<file path="src/rtl/fetch_unit_pkg.sv">
// Shared definitions for the instruction fetch stage: FSM encoding, reset PC,
// instruction field positions and PC arithmetic helpers.
package fetch_unit_pkg;

  typedef enum logic [1:0] {
    S_IDLE = 2'd0,
    S_REQ  = 2'd1,
    S_HOLD = 2'd2,
    S_ERR  = 2'd3
  } state_t;

  localparam logic [31:0] RESET_PC_DEF = 32'h0000_3000;
  localparam logic [31:0] PC_INC       = 32'd4;

  localparam int unsigned IMM16_MSB    = 15;
  localparam int unsigned IMM16_LSB    = 0;
  localparam int unsigned TARGET26_MSB = 25;
  localparam int unsigned TARGET26_LSB = 0;

  function automatic logic [31:0] sext_imm16(input logic [15:0] imm);
    return {{16{imm[15]}}, imm};
  endfunction

endpackage

</file>
<file path="src/rtl/fetch_unit_if.sv">
// Fetch-stage bus: instruction memory req/ack, decode valid/ready and the
// controller's next-PC decisions.
interface fetch_unit_if;
  logic        imem_req;
  logic [31:0] imem_addr;
  logic        imem_ack;
  logic [31:0] imem_rdata;
  logic [31:0] instruction;
  logic        inst_valid;
  logic        inst_ready;
  logic [31:0] pc;
  logic [31:0] pc_plus4;
  logic        branch;
  logic        br_taken;
  logic        jump;
  logic        jr;
  logic [31:0] jr_target;
  logic        misalign_err;

  modport master (
    output imem_req, imem_addr, instruction, inst_valid, pc, pc_plus4, misalign_err,
    input  imem_ack, imem_rdata, inst_ready, branch, br_taken, jump, jr, jr_target
  );

  modport slave (
    input  imem_req, imem_addr, instruction, inst_valid, pc, pc_plus4, misalign_err,
    output imem_ack, imem_rdata, inst_ready, branch, br_taken, jump, jr, jr_target
  );
endinterface

</file>
<file path="src/rtl/fetch_unit_npc_calc.sv">
// Combinational next-PC selection: jr > jump > taken branch > sequential.
module npc_calc
  import fetch_unit_pkg::*;
(
  input  logic [31:0] pc_plus4,
  input  logic [31:0] instruction,
  input  logic        branch,
  input  logic        br_taken,
  input  logic        jump,
  input  logic        jr,
  input  logic [31:0] jr_target,
  output logic [31:0] npc
);

  logic unused_opcode;
  assign unused_opcode = ^instruction[31:26];

  always_comb begin
    npc = pc_plus4;
    if (jr) begin
      npc = jr_target;
    end else if (jump) begin
      npc = {pc_plus4[31:28], instruction[TARGET26_MSB:TARGET26_LSB], 2'b00};
    end else if (branch && br_taken) begin
      npc = pc_plus4 + (sext_imm16(instruction[IMM16_MSB:IMM16_LSB]) << 2);
    end
  end

endmodule

</file>
<file path="src/rtl/fetch_unit.sv">
// Instruction fetch stage: PC register, imem req/ack and decode valid/ready FSM.
// Optional IFU_ALIGN_CHECK_EN traps misaligned next-PC into a terminal error state.
module fetch_unit
  import fetch_unit_pkg::*;
#(
  parameter logic [31:0] RESET_PC = RESET_PC_DEF
) (
  input logic        clk,
  input logic        rst_n,
  fetch_unit_if.master fu
);

  if (RESET_PC[1:0] != 2'b00) begin : g_bad_reset_pc
    $error("fetch_unit: RESET_PC must be word-aligned");
  end

  state_t      state;
  logic [31:0] pc_q;
  logic [31:0] inst_q;
  logic        req_q;
  logic        valid_q;
  logic [31:0] pc_plus4;
  logic [31:0] npc;

  assign pc_plus4 = pc_q + PC_INC;

  npc_calc u_npc_calc (
    .pc_plus4   (pc_plus4),
    .instruction(inst_q),
    .branch     (fu.branch),
    .br_taken   (fu.br_taken),
    .jump       (fu.jump),
    .jr         (fu.jr),
    .jr_target  (fu.jr_target),
    .npc        (npc)
  );

`ifdef IFU_ALIGN_CHECK_EN
  logic err_q;
  assign fu.misalign_err = err_q;
`else
  logic unused_npc_lo;
  assign unused_npc_lo   = ^npc[1:0];
  assign fu.misalign_err = 1'b0;
`endif

  always_ff @(posedge clk or negedge rst_n) begin
    if (!rst_n) begin
      state   <= S_IDLE;
      pc_q    <= RESET_PC;
      inst_q  <= '0;
      req_q   <= 1'b0;
      valid_q <= 1'b0;
`ifdef IFU_ALIGN_CHECK_EN
      err_q   <= 1'b0;
`endif
    end else begin
      case (state)
        S_IDLE: begin
          state <= S_REQ;
          req_q <= 1'b1;
        end
        S_REQ: begin
          if (fu.imem_ack) begin
            inst_q  <= fu.imem_rdata;
            req_q   <= 1'b0;
            valid_q <= 1'b1;
            state   <= S_HOLD;
          end
        end
        S_HOLD: begin
          if (fu.inst_ready) begin
            valid_q <= 1'b0;
`ifdef IFU_ALIGN_CHECK_EN
            // pc takes the raw npc even when misaligned so the faulting target is visible
            pc_q <= npc;
            if (npc[1:0] != 2'b00) begin
              state <= S_ERR;
              err_q <= 1'b1;
            end else begin
              state <= S_REQ;
              req_q <= 1'b1;
            end
`else
            pc_q  <= {npc[31:2], 2'b00};
            state <= S_REQ;
            req_q <= 1'b1;
`endif
          end
        end
`ifdef IFU_ALIGN_CHECK_EN
        S_ERR: begin
          req_q   <= 1'b0;
          valid_q <= 1'b0;
        end
`endif
        default: state <= S_IDLE;
      endcase
    end
  end

  assign fu.imem_req    = req_q;
  assign fu.imem_addr   = pc_q;
  assign fu.instruction = inst_q;
  assign fu.inst_valid  = valid_q;
  assign fu.pc          = pc_q;
  assign fu.pc_plus4    = pc_plus4;

endmodule
</file>
<file path="src/flat_wrapper.sv">
// flat-port wrapper written by rule: the top's interface ports become plain ports
module fetch_unit_flat import fetch_unit_pkg::*;
#(
  parameter logic [31:0] RESET_PC = RESET_PC_DEF
)
  (clk, rst_n, fu_imem_req, fu_imem_addr, fu_instruction, fu_inst_valid, fu_pc, fu_pc_plus4, fu_misalign_err, fu_imem_ack, fu_imem_rdata, fu_inst_ready, fu_branch, fu_br_taken, fu_jump, fu_jr, fu_jr_target);
  fetch_unit_if fu_i ();
  input logic clk;
  input logic rst_n;
  output wire logic [$bits(fu_i.imem_req)-1:0] fu_imem_req;
  output wire logic [$bits(fu_i.imem_addr)-1:0] fu_imem_addr;
  output wire logic [$bits(fu_i.instruction)-1:0] fu_instruction;
  output wire logic [$bits(fu_i.inst_valid)-1:0] fu_inst_valid;
  output wire logic [$bits(fu_i.pc)-1:0] fu_pc;
  output wire logic [$bits(fu_i.pc_plus4)-1:0] fu_pc_plus4;
  output wire logic [$bits(fu_i.misalign_err)-1:0] fu_misalign_err;
  input wire logic [$bits(fu_i.imem_ack)-1:0] fu_imem_ack;
  input wire logic [$bits(fu_i.imem_rdata)-1:0] fu_imem_rdata;
  input wire logic [$bits(fu_i.inst_ready)-1:0] fu_inst_ready;
  input wire logic [$bits(fu_i.branch)-1:0] fu_branch;
  input wire logic [$bits(fu_i.br_taken)-1:0] fu_br_taken;
  input wire logic [$bits(fu_i.jump)-1:0] fu_jump;
  input wire logic [$bits(fu_i.jr)-1:0] fu_jr;
  input wire logic [$bits(fu_i.jr_target)-1:0] fu_jr_target;
  assign fu_imem_req = fu_i.imem_req;
  assign fu_imem_addr = fu_i.imem_addr;
  assign fu_instruction = fu_i.instruction;
  assign fu_inst_valid = fu_i.inst_valid;
  assign fu_pc = fu_i.pc;
  assign fu_pc_plus4 = fu_i.pc_plus4;
  assign fu_misalign_err = fu_i.misalign_err;
  assign fu_i.imem_ack = fu_imem_ack;
  assign fu_i.imem_rdata = fu_imem_rdata;
  assign fu_i.inst_ready = fu_inst_ready;
  assign fu_i.branch = fu_branch;
  assign fu_i.br_taken = fu_br_taken;
  assign fu_i.jump = fu_jump;
  assign fu_i.jr = fu_jr;
  assign fu_i.jr_target = fu_jr_target;
  fetch_unit #(.RESET_PC(RESET_PC)) u_core (.clk(clk), .rst_n(rst_n), .fu(fu_i));
endmodule
</file>
<file path="config.mk">
export PLATFORM = ihp-sg13g2
export DESIGN_NAME = fetch_unit_flat
export DESIGN_NICKNAME = d
export VERILOG_FILES = /design/src/rtl/fetch_unit_pkg.sv /design/src/rtl/fetch_unit_if.sv /design/src/rtl/fetch_unit_npc_calc.sv /design/src/rtl/fetch_unit.sv /design/src/flat_wrapper.sv
export SDC_FILE = /design/constraint.sdc
export NUM_CORES = 1
export LEC_CHECK = 0
export ABC_AREA = 1
export ABC_CLOCK_PERIOD_IN_PS = 4150
export BUFFER_PORTS_ARGS = -buffer_cell sg13g2_buf_2
export CORE_MARGIN = 24
export CORE_UTILIZATION = 52
export CTS_CLUSTER_SIZE = 4
export DETAILED_ROUTE_END_ITERATION = 8
export PLACE_DENSITY = 0.82
export SLEW_MARGIN = 20
export SYNTH_ARGS = -nofsm -noshare
export SYNTH_HDL_FRONTEND = slang
export SYNTH_SLANG_ARGS = --single-unit
</file>
<file path="constraint.sdc">
create_clock -name clk -period 4.15 [get_ports clk]
set_input_delay 0.83 -clock clk [delete_from_list [all_inputs] [get_ports clk]]
set_output_delay 0.83 -clock clk [all_outputs]
set_load 0.005 [all_outputs]
</file>
==> results summary <==
The number of diodes added for antenna fixing came out at 0. The signed area change from the synthesized netlist to the final layout came out at 27.67%. The cell area after synthesis came out at between 0.009 and 0.01 mm². The pin slew with the least headroom to its limit is 0.4378 ns. Once placement finished, the instance area stood at roughly 0.011 mm². Yosys attributes the largest share of cell area to dfrbpq_1 36%, nand2_1 8.6%, o21ai_1 8.4%.

The max capacitance violation total came out at 0. The minimum clock period after layout is a little under 4 ns. The insertion delay to the later sink of the worst-skew pair came out at 0.34 ns. The sequential-to-total area share from yosys stat is between 30% and 40%. The register bit total from synthesis came out at between 60 and 70.

The clock root buffer is buf_4. The initial DRC count is between 300 and 400. The total routed wire length on the Metal2 layer is ~14000 µm. Setup violations remaining at the end of the flow were counted as 0. The total power of the final layout is ~4 mW.

Based on the critical path, the design can be clocked at up to ~250 MHz. The count of warnings emitted by yosys is 1. The power per cell area is 344.9 mW/mm².

Sorting the synthesized cells by how often they occur yields 107 x nand2_1, 101 x inv_1, 84 x o21ai_1. The internal reg-to-reg setup slack is 0.40 ns. The portion of synthesized cell area occupied by the leading cell type is between 30 and 40%. Using the TritonRoute via totals, the vias-per-cell ratio works out to 5.647. The final routed wirelength across all metal layers is approximately 25000 µm. The sum of Metal3 wire segment lengths after detailed routing came out at 10220 µm.

The number of buffers inserted during clock tree synthesis is 17. In this run the tightest slew margin relative to its limit is between 80% and 90%. Detailed routing inserted a total of 5624 vias. The finished cells cover roughly 0.012 mm². The final hold slack is between 0.3 and 0.4 ns. The most critical setup path has its startpoint at u_core.fu.imem_addr[3]$_DFFE_PN0P_. The total of fill cells in the finished design came out at 914.

The final cycle utilization of the critical path is between 90% and 100%. The total count of hold-check failures in the final report was 0. The flow ran to the end, but the final reports show violations. The path depth of the worst reg2reg path came out at 48. Summed over all cells, the static leakage comes to 396.1 nW. The number of top-level design ports came out at ~200.

The detailed-placement wirelength estimate came out at 19950 µm. The count of unique library cells instantiated by Yosys came out at 31. The routed length per instance came out at approximately 25 µm. Across the VDD grid, the largest voltage drop is between 0.006 and 0.007 V. The startpoint identified for the worst register-to-register timing path is u_core.fu.imem_addr[3]$_DFFE_PN0P_. The min-delay analysis places its worst path in the category reg2reg.

At the worst endpoint, the required time is around 3.3 ns. The count of unresolved DRC violations after routing is 0. At the worst endpoint, the arrival time is 3.11 ns. The worst setup path is captured at an output pin.

The hold buffer count at cts is 0. The die is roughly 180 µm tall. The detail route stage leaves a number of antenna-violating nets equal to 0.

The endpoint of the worst-slack reg-to-reg timing path is u_core.fu.imem_addr[30]$_DFFE_PN0P_. In the final design database the tool counted approximately 1100 nets. CTS built an H-tree with a depth of 4. The number of clock sinks is 66. Among all cell types in the netlist, the one instantiated most often is nand2_1.

The pin count of the biggest net entering global routing came out at 17. The residual overflow from global routing is 0. In this run the worst path has a maximum fanout of 6. In this run the horizontal extent of the chip is about 180 µm. The first global-routing pass estimated approximately 37000 µm of wire. The buffer levels on the longest clock path came out at 2.

The worst clock skew is around 0.0043 ns. The floorplan step defined a core boundary enclosing approximately 0.017 mm². The average cell area after synthesis came out at ~12 µm². The number of global-route vias before repair was ~5400. Counting every instance in the synthesized netlist gives between 700 and 800. Following the worst setup path forward leads to its endpoint at fu_pc_plus4[30]. The number of standard-cell rows in the floorplan came out at 34. The final max-slew violation count is 0. The number of max-fanout violations in the final report came to 1. The initial antenna violation count came to 0. The most area-hungry cell type in the Yosys netlist is dfrbpq_1.

The setup TNS came out at 0 ns. The overall track demand over capacity in global routing is approximately a tenth. The start point of the worst hold path is u_core.fu.imem_req$_DFFE_PN0P_.

The clock transition at the register clock pins on the worst setup and hold paths after CTS is about 0.040 ns. The kind of start point of the critical path is a flop. The number of I/O port buffers came out at around 190.

The final weighted congestion in routability-driven placement is 0.5463. The fraction of layout instances using a drive strength above 1 is 24.90%. The initial cell density of the core is 53.53%.

In the synthesized netlist the dominant register cell turns out to be dfrbpq_1. The TritonCTS clock tree is built. The first TritonRoute pass finished after 4 iterations.

Setup repair after global routing could not meet its margin everywhere. The die outline area came out at roughly 0.032 mm². The number of well taps is 0. The worst setup path is of the reg2out kind. The routed length on Metal4 came out at 1087 µm.

The final reports fail on fanout limit.
==> worst min path at each step <==
| stage | endpoint | slack, ns | cells past startpoint |
|---|---|---|---|
| after floorplan | u_core.fu.imem_req$_DFFE_PN0P_ | 0.28 | 2 |
| after global placement | u_core.fu.imem_req$_DFFE_PN0P_ | 0.28 | 2 |
| after detailed placement | u_core.fu.imem_req$_DFFE_PN0P_ | 0.30 | 2 |
| after CTS | u_core.fu.imem_req$_DFFE_PN0P_ | 0.31 | 2 |
| after global routing | u_core.fu.inst_valid$_DFFE_PN0P_ | 0.32 | 1 |
| final | u_core.fu.imem_req$_DFFE_PN0P_ | 0.31 | 2 |
==> cells by family (layout without fill, tap and decap cells) <==
family,count (synthesis),count (layout),synth area share (%)
compound gates,162,162,17.14
xor+xnor,36,36,5.775
buf+inv,172,425,11.97
flops,66,66,35.74
mux,15,15,3.008
other cells,1,7,0.08021
simple gates,285,285,26.29
==> state kept, by name (all words and copies together) (netlist names) <==
signal                 count
u_core.fu.imem_addr       30
u_core.fu.inst_valid       1
u_core.fu.instruction     32
u_core.fu.imem_req         1
u_core.state               2
==> critical path: stages (launching register included) <==
cell,delay [ns]
dfrbpq_2,0.21
nand3_1,0.14
nor2_2,0.10
nand4_1,0.12
buf_1,0.11
inv_2,0.03
nand2_2,0.05
nor2_2,0.08
nand3_1,0.12
nor2_2,0.12
nand2_2,0.09
nor2_2,0.09
nand3_1,0.12
nor2_2,0.12
nand3_1,0.14
nor2_2,0.11
nand3_1,0.12
nand2b_2,0.15
nor2_2,0.09
nand2_2,0.06
nor2b_2,0.08
inv_2,0.04
nor3_2,0.12
buf_2,0.12
xor2_1,0.12
buf_2,0.11
==> where the power goes <==
group | internal (mW) | total, mW | switching (mW)
logic | 0.899 | 2.01 | 1.11
registers | 1.29 | 1.47 | 0.173
clock network | 0.301 | 0.511 | 0.210
total | 2.49 | 3.98 | 1.49
==> cells in the final DEF (no fill, tap or decap), drive strengths merged <==
master	synthesis	routed
a21o	5	5
a21oi	50	50
a221oi	6	6
a22oi	17	17
and2	7	7
and3	1	1
buf	70	309
dfrbpq	66	66
inv	102	116
mux2	15	15
nand2	116	116
nand2b	25	25
nand3	49	49
nand3b	4	4
nand4	4	4
nor2	62	62
nor2b	13	13
nor3	3	3
nor4	1	1
o21ai	84	84
tielo	1	7
xnor2	30	30
xor2	6	6
==> cell type report <==
type | count | area [µm²] | area share (%)
timing repair buffer | 292 | 2473 | 21.41
clock inverter | 14 | 76.20 | 0.6597
clock buffer | 17 | 391.9 | 3.392
tie | 7 | 50.80 | 0.4398
inverter | 102 | 558.8 | 4.837
multi-input combinational | 498 | 4765 | 41.24
sequential | 66 | 3237 | 28.02
==> metrics by stage <==
stage / cells / setup slack (ns) / utilization [%]
finish: 996 / 0.2147 / 68.34
detailed placement: 914 / 0.2036 / 63.10
CTS: 968 / 0.01605 / 66.85
global route: 996 / -0.06582 / 68.34
global placement: 914 / 0.3244 / 63.10
floorplan: 743 / 0.6948 / -
==> metal layers <==
layer | vias up | track usage, % | part of all wire, %
Metal4 | 2 | 0 | 4.3
Metal3 | 203 | 14.77 | 41
Metal2 | 2520 | 27.02 | 55
Metal1 | 2899 | - | -
Metal5 | - | 0 | 0.024
==> what timing repair did <==
item,CTS,global route
endpoints found under the setup margin,3,19
pin swaps,2,13
resized for setup,0,15
setup buffers,23,33
Note: power is estimated with default switching activity, not from simulation.
